$ cat src/rtl/ip_pkg.sv
// Shared IPv4 header constants and helpers, used by the transmit and receive header blocks.
package ip_pkg;

    localparam logic [7:0]  IPHL        = 8'h45;
    localparam logic [7:0]  TOS         = 8'h00;
    localparam logic [15:0] FLAG_OFFSET = 16'h0000;
    localparam logic [7:0]  IP_UDP_TYPE = 8'h11;
    localparam int          IP_HDR_LEN  = 20;

    // Total length wraps mod 2^16; upstream keeps udp_len small enough that it never does.
    function automatic logic [15:0] ip_total_len(input logic [15:0] udp_len);
        return udp_len + 16'(IP_HDR_LEN);
    endfunction

endpackage

$ cat src/rtl/ip_csum_fold.sv
// Ones-complement checksum finish: folds a 32-bit running sum to 16 bits and inverts it.
module ip_csum_fold (
    input  logic [31:0] i_acc,
    output logic [15:0] o_csum
);

    logic [16:0] w_fold1;
    logic [15:0] w_fold2;

    // After the first fold the value is at most 0x1FFFE, so the second fold cannot carry again.
    assign w_fold1 = {1'b0, i_acc[15:0]} + {1'b0, i_acc[31:16]};
    assign w_fold2 = w_fold1[15:0] + 16'(w_fold1[16]);
    assign o_csum  = ~w_fold2;

endmodule

$ cat src/rtl/ip_header_tx.sv
// IPv4 header generator: latches addresses/length on start, sums the header over five cycles,
// folds the checksum, then streams the 20 header bytes MSB-first on a valid/ready byte port.
module ip_header_tx
    import ip_pkg::*;
#(
    parameter logic [7:0]  TTL     = 8'hFF,
    parameter logic [15:0] ID_INIT = 16'h0000
) (
    input  logic        aclk,
    input  logic        aresetn,
    input  logic        start,
    input  logic [15:0] udp_len,
    input  logic [31:0] ip_s_addr,
    input  logic [31:0] ip_d_addr,
    output logic [7:0]  data_out,
    output logic        data_valid,
    input  logic        data_ready,
    output logic        data_last,
    output logic        busy
);

    typedef enum logic [1:0] {
        S_IDLE,
        S_CALC,
        S_FOLD,
        S_SEND
    } state_t;

    localparam logic [4:0] LAST_IDX = 5'(IP_HDR_LEN - 1);
    localparam logic [2:0] LAST_CNT = 3'd4;

    state_t      r_state;
    state_t      w_state_next;
    logic [2:0]  r_cnt;
    logic [4:0]  r_idx;
    logic [31:0] r_acc;
    logic [15:0] r_csum;
    logic [15:0] r_id;
    logic [15:0] r_udp_len;
    logic [31:0] r_s_addr;
    logic [31:0] r_d_addr;

    logic        w_handshake;
    logic [15:0] w_total_len;
    logic [15:0] w_word_a;
    logic [15:0] w_word_b;
    logic [15:0] w_csum;
    logic [159:0] w_hdr;
    logic [7:0]  w_hdr_bytes [IP_HDR_LEN];

    assign w_total_len = ip_total_len(r_udp_len);
    assign w_handshake = (r_state == S_SEND) && data_ready;

    assign w_hdr = {IPHL, TOS, w_total_len, r_id, FLAG_OFFSET,
                    TTL, IP_UDP_TYPE, r_csum, r_s_addr, r_d_addr};

    for (genvar gi = 0; gi < IP_HDR_LEN; gi++) begin : g_hdr_bytes
        assign w_hdr_bytes[gi] = w_hdr[159 - 8*gi -: 8];
    end

    // One pair of header words per CALC cycle; the checksum field itself counts as zero.
    always_comb begin
        w_word_a = 16'h0000;
        w_word_b = 16'h0000;
        case (r_cnt)
            3'd0: begin w_word_a = {IPHL, TOS};       w_word_b = w_total_len;      end
            3'd1: begin w_word_a = r_id;              w_word_b = FLAG_OFFSET;      end
            3'd2: begin w_word_a = {TTL, IP_UDP_TYPE}; w_word_b = 16'h0000;        end
            3'd3: begin w_word_a = r_s_addr[31:16];   w_word_b = r_s_addr[15:0];   end
            3'd4: begin w_word_a = r_d_addr[31:16];   w_word_b = r_d_addr[15:0];   end
            default: begin w_word_a = 16'h0000;       w_word_b = 16'h0000;         end
        endcase
    end

    ip_csum_fold u_csum_fold (
        .i_acc  (r_acc),
        .o_csum (w_csum)
    );

    always_comb begin
        w_state_next = r_state;
        data_valid   = 1'b0;
        data_last    = 1'b0;
        data_out     = 8'h00;
        busy         = (r_state != S_IDLE);
        case (r_state)
            S_IDLE: if (start) w_state_next = S_CALC;
            S_CALC: if (r_cnt == LAST_CNT) w_state_next = S_FOLD;
            S_FOLD: w_state_next = S_SEND;
            S_SEND: begin
                data_valid = 1'b1;
                data_out   = w_hdr_bytes[r_idx];
                data_last  = (r_idx == LAST_IDX);
                if (w_handshake && (r_idx == LAST_IDX)) w_state_next = S_IDLE;
            end
            default: w_state_next = S_IDLE;
        endcase
    end

    always_ff @(posedge aclk or negedge aresetn) begin
        if (!aresetn) begin
            r_state   <= S_IDLE;
            r_cnt     <= 3'd0;
            r_idx     <= 5'd0;
            r_acc     <= 32'd0;
            r_csum    <= 16'h0000;
            r_id      <= ID_INIT;
            r_udp_len <= 16'h0000;
            r_s_addr  <= 32'd0;
            r_d_addr  <= 32'd0;
        end else begin
            r_state <= w_state_next;
            case (r_state)
                S_IDLE: begin
                    if (start) begin
                        r_udp_len <= udp_len;
                        r_s_addr  <= ip_s_addr;
                        r_d_addr  <= ip_d_addr;
                        r_acc     <= 32'd0;
                        r_cnt     <= 3'd0;
                    end
                end
                S_CALC: begin
                    r_acc <= r_acc + 32'(w_word_a) + 32'(w_word_b);
                    r_cnt <= r_cnt + 3'd1;
                end
                S_FOLD: begin
                    r_csum <= w_csum;
                    r_idx  <= 5'd0;
                end
                S_SEND: begin
                    if (w_handshake) begin
                        r_idx <= r_idx + 5'd1;
                        if (r_idx == LAST_IDX) r_id <= r_id + 16'h0001;
                    end
                end
                default: ;
            endcase
        end
    end

endmodule

$ cat config.mk
export PLATFORM = ihp-sg13g2
export DESIGN_NAME = ip_header_tx
export DESIGN_NICKNAME = d
export VERILOG_FILES = /design/src/rtl/ip_pkg.sv /design/src/rtl/ip_csum_fold.sv /design/src/rtl/ip_header_tx.sv
export SDC_FILE = /design/constraint.sdc
export NUM_CORES = 1
export LEC_CHECK = 0
export ABC_CLOCK_PERIOD_IN_PS = 8300
export BUFFER_PORTS_ARGS = -buffer_cell sg13g2_buf_4
export CAP_MARGIN = 20
export CORE_MARGIN = 20
export CORE_UTILIZATION = 60
export DETAILED_ROUTE_END_ITERATION = 6
export PLACE_DENSITY = 0.9
export SYNTH_ARGS = -nofsm -noshare
export SYNTH_HDL_FRONTEND = slang
export SYNTH_SLANG_ARGS = --single-unit
$ cat constraint.sdc
create_clock -name aclk -period 8.3 [get_ports aclk]
set_input_delay 0.83 -clock aclk [delete_from_list [all_inputs] [get_ports aclk]]
set_output_delay 0.83 -clock aclk [all_outputs]
set_load 0.02 [all_outputs]
==> flow_summary.ini, run 1 <==
[outcome]
status = finished with violations
violations = fanout limit

[timing]
fin_hold_ws_ns = 0.285
slew_viol_final = 0
grt_setup_unrepaired = no
finClkSkew_ns = 0.0128
fin_crit_ns = 3.49
drv_fanout = 1
slew_headroom = 0.820
clock.fmax_mhz = 286
fin_crit_sh = 0.421
tightest_slew_ns = 0.451
hold_viol = 0
fin_tns_setup_ns = 0
setup_violations = 0

[clock_tree]
ctsHoldBuffers = 0
worstSkewPairLatency_ns = 0.38
post-cts-setup-buffer-count = 0
cts_buffer_depth = 3
cts.sinks = 154
clockRootBuffer = buf_8
cts_resized = 0
cts_buffers = 49
clkTransAtPathRegs_ns = 0.03
ctsHtreeMaxLevel = 5
cts_tree = built

[grt]
grt_use_metal3 = 0.201
grt_pass1_wl_microns = 76600
grt.overflow.total = 0
track_usage = 0.130
grt_use_metal4 = 0.0136
use_metal2 = 0.315
grt_pass1_vias = 10700
busiest_layer = Metal2
grt_max_degree = 17
antenna_found_initial = 0

[setup_path]
slowest_stage = o21ai_1
cp.arrival_ns = 3.74
cp_slowest_stage_delay_ns = 0.30
crit_path_start_kind = flop
end_kind = flop
path_max_fanout = 8
path_cells = buf_1 -> buf_1 -> buf_1 -> nor2_2 -> buf_1 -> and3_1 -> a221oi_1 -> a221oi_1 -> buf_1 -> a21o_1 -> a221oi_1 -> nor3_1 -> a21o_1 -> o21ai_1 -> a22oi_1 -> nor2_1 -> nand2_1 -> mux2_1 -> nand4_1 -> mux2_1 -> o21ai_1
reg2reg_slack_ns = 4.81
cpMostUsedCell = buf_1
required_ns = 8.54
criticalPathCategory = reg -> reg

[die]
initial_utilization = 0.617
nWellTaps = 0
coreArea_sq_um = 33600
pin_count = 95
die_w_microns = 226
die-area_sq_um = 51000
chipHeight_microns = 226
row_count = 48

[place]
hpwl_microns = 39400
place_congestion = 0.582
io_buffers = 94
place_area_sq_um = 21900

[finish]
syn_to_final_growth_pct = 12.9
seqCellArea_sq_um = 7540
multiInputGateArea_sq_um = 11800
n_antenna_cell = 0
fin_nets = 1612
fill_cells = 1471
final_layout_size_suffix_gt1_frac = 0.0999
fin_area_sq_um = 23400

[route]
via_count = 11300
wl_per_cell_microns = 32.7
drt_iter0_markers = 1019
drtAntennaViolNets = 0
wl_microns = 50100
first_pass_iters = 5
drc = 0
routed_via_density = 7.37

[pwr]
ir_drop_mv = 4.10
p_leak_nw = 817
power_density_nw_per_um2 = 145

[yosys]
ys_types = 37
syn_inst = 1387
synth_area_per_cell_sq_um = 14.9
ys_seq_area_frac = 0.364
yosysWarnings = 1
ys_seq_elements = 154
netlist_area_sq_um = 20700
synth_nets = 1471

[flow_run]
drv_cap = 0

[hold_path]
hp-class = reg -> reg
==> power by group <==
| part | switching, mW | internal (mW) |
|---|---|---|
| Clock | 0.265 | 0.573 |
| Combinational | 0.708 | 0.519 |
| Sequential | 0.122 | 1.20 |
==> cell usage after synthesis <==
master    count  share of area
a21o_1       28          0.017
a21o_2        1        0.00070
a21oi_1      78          0.034
a21oi_2       2         0.0014
a221oi_1     30          0.021
a22oi_1      66          0.035
and2_1       44          0.019
and3_1       16         0.0098
and3_2        1        0.00061
and4_1        4         0.0028
buf_1        89          0.031
buf_16        1         0.0022
buf_2        20         0.0088
buf_4         8         0.0056
buf_8         4         0.0046
dfrbpq_1    154           0.36
inv_1        63          0.017
mux2_1      106          0.093
mux4_1       16          0.029
nand2_1     150          0.053
nand2b_1     30          0.013
nand3_1      38          0.017
nand3b_1      7         0.0043
nand4_1      15         0.0079
nor2_1       76          0.027
nor2_2        4         0.0021
nor2b_1      30          0.013
nor2b_2       1        0.00061
nor3_1       32          0.014
nor3_2        1        0.00079
nor4_1        8         0.0042
o21ai_1     124          0.054
or2_1        17         0.0074
or3_1         3         0.0018
or4_1         3         0.0021
xnor2_1      86          0.060
xor2_1       31          0.022
==> area by class of cell <==
type | instances | area share
Clock inverter | 6 | 0.00140
Multi-Input combinational cell | 1048 | 0.502
Inverter | 63 | 0.0147
Clock buffer | 49 | 0.0643
Sequential cell | 154 | 0.322
Timing Repair Buffer | 212 | 0.0949
==> worst max-delay path: cells and delay by family, from the launching register on <==
| family | cells | cell delay (ns) |
|---|---|---|
| flops | 1 | 0.24 |
| compound gates | 8 | 1.26 |
| mux | 2 | 0.32 |
| buf+inv | 5 | 0.82 |
| simple gates | 6 | 0.74 |
==> worst paths after layout <==
path | depth (start not counted) | startpoint | end
worst max-delay path | 21 | r_cnt[1] | r_acc[16]
worst min-delay path | 2 | r_csum[1] | r_csum[1]
worst max register to register | 21 | r_cnt[1] | r_acc[16]
worst min register to register | 2 | r_csum[1] | r_csum[1]
max in group asynchronous | 5 | aresetn | r_state[1]
min in group asynchronous | 1 | aresetn | r_id[15]
==> metal layers <==
| layer | share of wire | wire length (microns) | vias to the layer above |
|---|---|---|---|
| Metal5 | 0.012 | 614 | - |
| Metal4 | 0.11 | 5320 | 61 |
| Metal3 | 0.43 | 21700 | 844 |
| Metal2 | 0.45 | 22400 | 5143 |
| Metal1 | - | - | 5240 |
==> cells by family after synthesis <==
family          after synthesis  share of synthesized area
mux                         122                      0.122
flops                       154                      0.364
compound gates              329                      0.163
xor+xnor                    117                     0.0819
buf+inv                     185                     0.0688
simple gates                480                      0.200
==> stage by stage <==
step | total power, mW | utilization | instances | setup WS [ns]
2_1_floorplan | 2.21 | - | 1387 | 5.60
3_3_place_gp | 2.46 | 0.650 | 1477 | 5.14
3_5_place_dp | 2.51 | 0.650 | 1477 | 4.95
4_1_cts | 3.35 | 0.696 | 1532 | 4.91
5_1_grt | 3.53 | 0.696 | 1532 | 4.57
6_report | 3.39 | 0.696 | 1532 | 4.81
==> placed cells by master (no fill, tap or decap), types with 31 or more instances in the layout <==
cell,n
nand3_1,38
inv_1,69
o21ai_1,124
xor2_1,31
buf_4,94
nor3_1,32
xnor2_1,86
and2_1,44
buf_8,33
mux2_1,106
buf_1,118
nor2_1,76
a22oi_1,66
a21oi_1,78
dfrbpq_1,154
nand2_1,150
==> state kept, by name, indices dropped and copies added (netlist names) <==
| name | cells |
|---|---|
| r_acc | 32 |
| r_cnt | 3 |
| r_csum | 16 |
| r_d_addr | 32 |
| r_id | 16 |
| r_idx | 5 |
| r_s_addr | 32 |
| r_state | 2 |
| r_udp_len | 16 |
Note: power is estimated with default switching activity, not from simulation.
==> inputs of run 2 (changes only) <==
Settings changed: ABC_CLOCK_PERIOD_IN_PS 8300 to 2900, CORE_UTILIZATION 60 to 56, PLACE_DENSITY 0.9 to 0.88.
Clock period 8.3 ns to 2.9 ns, I/O delays scaled along.
==> flow_summary.ini, run 2 (same netlist as run 1, synthesis figures left out) <==
[route]
drt_iter0_markers = 1249
via_count = 12000
routed_via_density = 7.34
wl_per_cell_microns = 33.6
first_pass_iters = 5
wl_microns = 54900
drtAntennaViolNets = 0
drc = 0

[die]
die_w_microns = 232
nWellTaps = 0
row_count = 50
initial_utilization = 0.571
die-area_sq_um = 54000
coreArea_sq_um = 36300
chipHeight_microns = 232
pin_count = 95

[timing]
slew_viol_final = 0
finClkSkew_ns = 0.0103
tightest_slew_ns = 0.566
fin_tns_setup_ns = 0
fin_crit_sh = 0.989
grt_setup_unrepaired = yes
hold_viol = 0
setup_violations = 0
clock.fmax_mhz = 349
drv_fanout = 1
worst_slack_ns = 0.0310
fin_crit_ns = 2.87
slew_headroom = 0.774

[setup_path]
end_kind = flop
cpMostUsedCell = o21ai_1
required_ns = 3.15
worstReg2RegStart = r_cnt[1]
path_cells = buf_8 -> nor2_2 -> buf_8 -> nand3_1 -> o21ai_1 -> nor3_1 -> a221oi_1 -> o21ai_1 -> a221oi_1 -> and4_1 -> o21ai_1 -> buf_2 -> a21oi_2 -> or4_1 -> and3_2 -> and4_1 -> nand3_1 -> xnor2_1 -> and2_1
crit_path_start_kind = flop
cp.arrival_ns = 3.12
slowest_stage = a221oi_1
path_max_fanout = 8
cp_slowest_stage_delay_ns = 0.27
criticalPathCategory = reg -> reg
startpoint = r_cnt[1]

[clock_tree]
worstSkewPairLatency_ns = 0.38
ctsHoldBuffers = 0
cts_buffer_depth = 3
ctsHtreeMaxLevel = 5
cts_buffers = 49
cts_tree = built
clockRootBuffer = buf_8
cts.sinks = 154
clkTransAtPathRegs_ns = 0.03

[grt]
track_usage = 0.128
grt_max_degree = 17
grt_use_metal4 = 0.0100
antenna_found_initial = 0
grt_pass1_vias = 10800
grt.overflow.total = 0
use_metal2 = 0.319
grt_pass1_wl_microns = 79600
grt_use_metal3 = 0.193
busiest_layer = Metal2

[finish]
fill_cells = 1614
multiInputGateArea_sq_um = 11900
final_layout_size_suffix_gt1_frac = 0.144
n_antenna_cell = 0
seqCellArea_sq_um = 7570
final_common_cell = buf_1
final_cell_mix = buf_1 (183), nand2_1 (146), dfrbpq_1 (141)
fin_nets = 1716
largestRegisters = r_acc x32, r_d_addr x32, r_s_addr x32
syn_to_final_growth_pct = 18.3

[pwr]
swShare = 0.330
p_leak_nw = 932
pwr-share-seq = 0.377
internal_power_mw = 6.78
p_sw_mw = 3.34
power_frac_clock = 0.241
power_frac_comb = 0.381
power_density_nw_per_um2 = 413
ir_drop_mv = 14.2

[flow_run]
drv_cap = 0

[place]
place_congestion = 0.610
io_buffers = 94
hpwl_microns = 41400
pre_cts_slack_ns = -0.0847

[hold_path]
hp-start = ip_s_addr[2]
hp-class = in -> reg

[outcome]
status = finished with violations
violations = fanout limit
run 2: cell count changes in the layout (fill, tap and decap cells not counted), sizes merged:
cell / before / now
buf: 261 / 365
run 2: critical path, delay by kind of cell (launching register included):
family                    cells  cell delay (ns)
DFF                           1             0.21
AOI/OAI and AO/OA             6             0.86
and+or+nand+nor               9             1.22
buffers and inverters         3             0.35
xor gates and xnor gates      1             0.11
run 2: final cells by class:
| type | count | area share |
|---|---|---|
| Multi-Input combinational cell | 1048 | 0.485 |
| Timing Repair Buffer | 316 | 0.129 |
| Clock buffer | 49 | 0.0614 |
| Clock inverter | 6 | 0.00133 |
| Inverter | 63 | 0.0140 |
| Sequential cell | 154 | 0.309 |
run 2: path summary, 6_finish.rpt:
kind	endpoint	slack, ns	cells past startpoint
worst min-delay path	r_s_addr[2]	0.10	2
min in group asynchronous	r_s_addr[5]	0.30	2
worst max register to register	r_acc[31]	0.03	19
max in group asynchronous	r_s_addr[25]	1.83	5
worst min register to register	r_csum[0]	0.29	2
worst max-delay path	r_acc[31]	0.03	19
run 2: repair_timing:
item / CTS / global route
resized for setup: 1 / 66
setup endpoints to repair: 13 / 27
setup buffers: 4 / 50
pin swaps: 4 / 52
run 2: per-stage QoR:
| stage | hold slack [ns] | instances | util | instance area (sq um) | power [mW] |
|---|---|---|---|---|---|
| floorplan | 0.260 | 1387 | - | 20700 | 6.32 |
| global placement | 0.273 | 1527 | 0.614 | 22300 | 7.17 |
| detailed placement | 0.280 | 1527 | 0.614 | 22300 | 7.31 |
| CTS | 0.0730 | 1586 | 0.657 | 23800 | 9.77 |
| global route | 0.0703 | 1636 | 0.675 | 24500 | 10.5 |
| finish | 0.105 | 1636 | 0.675 | 24500 | 10.1 |
run 2: power groups by stage:
stage	logic, mW	registers, mW	clock network, mW
6_report	3.86	3.82	2.44
5_1_grt	4.08	3.85	2.53
4_1_cts	3.55	3.80	2.43
3_5_place_dp	3.50	3.81	0
3_3_place_gp	3.38	3.79	0
2_1_floorplan	2.76	3.56	0
run 2: layer usage:
layer / part of all wire / wire [microns]
Metal2: 0.45 / 24800
Metal3: 0.42 / 23100
Metal4: 0.12 / 6480
Metal5: 0.011 / 581
==> inputs of run 3 (changes only) <==
Settings changed: ABC_CLOCK_PERIOD_IN_PS 2900 to 2800, CORE_UTILIZATION 56 to 60, PLACE_DENSITY 0.88 to 0.9.
Clock period 2.9 ns to 2.8 ns, I/O delays scaled along.
==> flow_summary.ini, run 3 (same netlist as run 1, synthesis figures left out) <==
[route]
via_count = 13200
drtAntennaViolNets = 0
wl_microns = 62300
first_pass_iters = 5
wl_per_cell_microns = 36.0
routed_via_density = 7.60
drc = 0
drt_iter0_markers = 1575
wl_metal3_microns = 24400
metal2Wirelength_microns = 25600
wl_metal4_microns = 11500

[setup_path]
end_kind = flop
required_ns = 3.05
criticalPathCategory = reg -> reg
rr_worst_depth = 21
cp.arrival_ns = 3.41
crit_path_start_kind = flop
path_max_fanout = 6

[outcome]
violations = fanout limit, setup timing
status = finished with violations

[place]
hpwl_microns = 41900
place_congestion = 0.604
place_area_sq_um = 22800
io_buffers = 94
place_inst = 1602
pre_cts_slack_ns = -0.0498

[finish]
fin_nets = 1811
stdcell_count = 1731
syn_to_final_growth_pct = 21.7
final_cell_mix = buf_1 (267), nand2_1 (147), dfrbpq_1 (144)
final_common_cell = buf_1
n_antenna_cell = 0
fin_area_sq_um = 25200
final_core_util = 0.751
fill_cells = 1262
largestRegisters = r_acc x32, r_d_addr x32, r_s_addr x32
final_layout_size_suffix_gt1_frac = 0.143

[clock_tree]
clkTransAtPathRegs_ns = 0.03
cts_buffer_depth = 3
ctsHoldBuffers = 0
cts_tree = built
cts_buffers = 49
clockRootBuffer = buf_8
ctsHtreeMaxLevel = 5
worstSkewPairLatency_ns = 0.38
cts.sinks = 154

[timing]
finClkSkew_ns = 0.0161
fin_crit_ns = 3.16
tightest_slew_ns = 0.679
clock.fmax_mhz = 317
setup_violations = 23
fin_crit_sh = 1.13
worst_slack_ns = -0.359
fin_tns_setup_ns = -5.56
grt_setup_unrepaired = yes
drv_fanout = 1
slew_headroom = 0.729
slew_viol_final = 0
fin_hold_ws_ns = 0.0882
hold_viol = 0

[hold_path]
hold_depth = 2
hp-class = in -> reg

[die]
coreArea_sq_um = 33600
row_count = 48
initial_utilization = 0.617
die-area_sq_um = 51000
chipHeight_microns = 226
pin_count = 95
die_w_microns = 226
nWellTaps = 0

[pwr]
power_frac_clock = 0.236
p_leak_nw = 751
pwr-share-seq = 0.365
p_sw_mw = 3.68
internal_power_mw = 7.11
ir_drop_mv = 10.0
swShare = 0.341
power_density_nw_per_um2 = 428
power_frac_comb = 0.399
power_mw = 10.8

[grt]
grt.overflow.total = 0
grt_pass1_vias = 11700
grt_pass1_wl_microns = 84600
track_usage = 0.145
grt_max_degree = 17
antenna_found_initial = 0

[flow_run]
drv_cap = 0
-- run 3: changes by cell type in the layout (fill, tap and decap cells not counted), moves of 4 or more --
cell    before  now
buf_4       97  101
nor2_2      13    8
buf_2       29   37
nor2_1      67   72
buf_1      183  267
-- run 3: power by group through the flow --
stage               Clock (mW)  Sequential, mW  Combinational [mW]
floorplan                    0            3.69                2.86
global placement             0            3.91                3.56
detailed placement           0            3.93                3.71
CTS                       2.51            3.91                3.83
global route              2.63            3.97                4.54
finish                    2.54            3.94                4.31
-- run 3: worst paths after layout --
kind | startpoint | end | slack, ns
worst max register to register | r_cnt[2] | r_acc[31] | -0.36
worst min register to register | r_csum[0] | r_csum[0] | 0.28
worst min-delay path | ip_d_addr[27] | r_d_addr[27] | 0.09
worst max-delay path | r_cnt[2] | r_acc[31] | -0.36
min in group asynchronous | aresetn | r_acc[0] | 0.31
max in group asynchronous | aresetn | r_udp_len[8] | 1.81
-- run 3: routing by layer --
metal	GRT usage	vias up	part of all wire
Metal5	0.00285	-	0.014
Metal3	0.215	1466	0.39
Metal4	0.0357	189	0.18
Metal1	-	5645	-
Metal2	0.342	5853	0.41
-- run 3: critical path, stage by stage, from the launching register on --
cell      delay, ns
dfrbpq_2       0.24
buf_1          0.19
nor2b_2        0.23
buf_1          0.11
a22oi_1        0.09
o21ai_1        0.23
buf_2          0.16
a22oi_1        0.10
nor3_1         0.22
nand2_1        0.17
nand4_1        0.12
a21o_1         0.14
o21ai_1        0.07
buf_2          0.09
buf_2          0.08
a21oi_2        0.05
or4_1          0.12
and3_2         0.16
and4_1         0.18
nand3_1        0.10
xnor2_1        0.11
and2_1         0.08
-- run 3: timing repair --
action / 4_1_cts / 5_1_grt
resized for setup: 15 / 59
setup endpoints to repair: 18 / 28
pin swaps: 15 / 58
setup buffers: 14 / 61
-- run 3: layout make-up --
type,instances,area (sq um),share of cell area
clock buffers,49,1500,0.0596
clock inverters,6,32.7,0.00129
inverters,63,345,0.0137
multi-input cells,1048,11900,0.472
flip-flops and latches,154,7560,0.300
repair buffers,411,3880,0.154
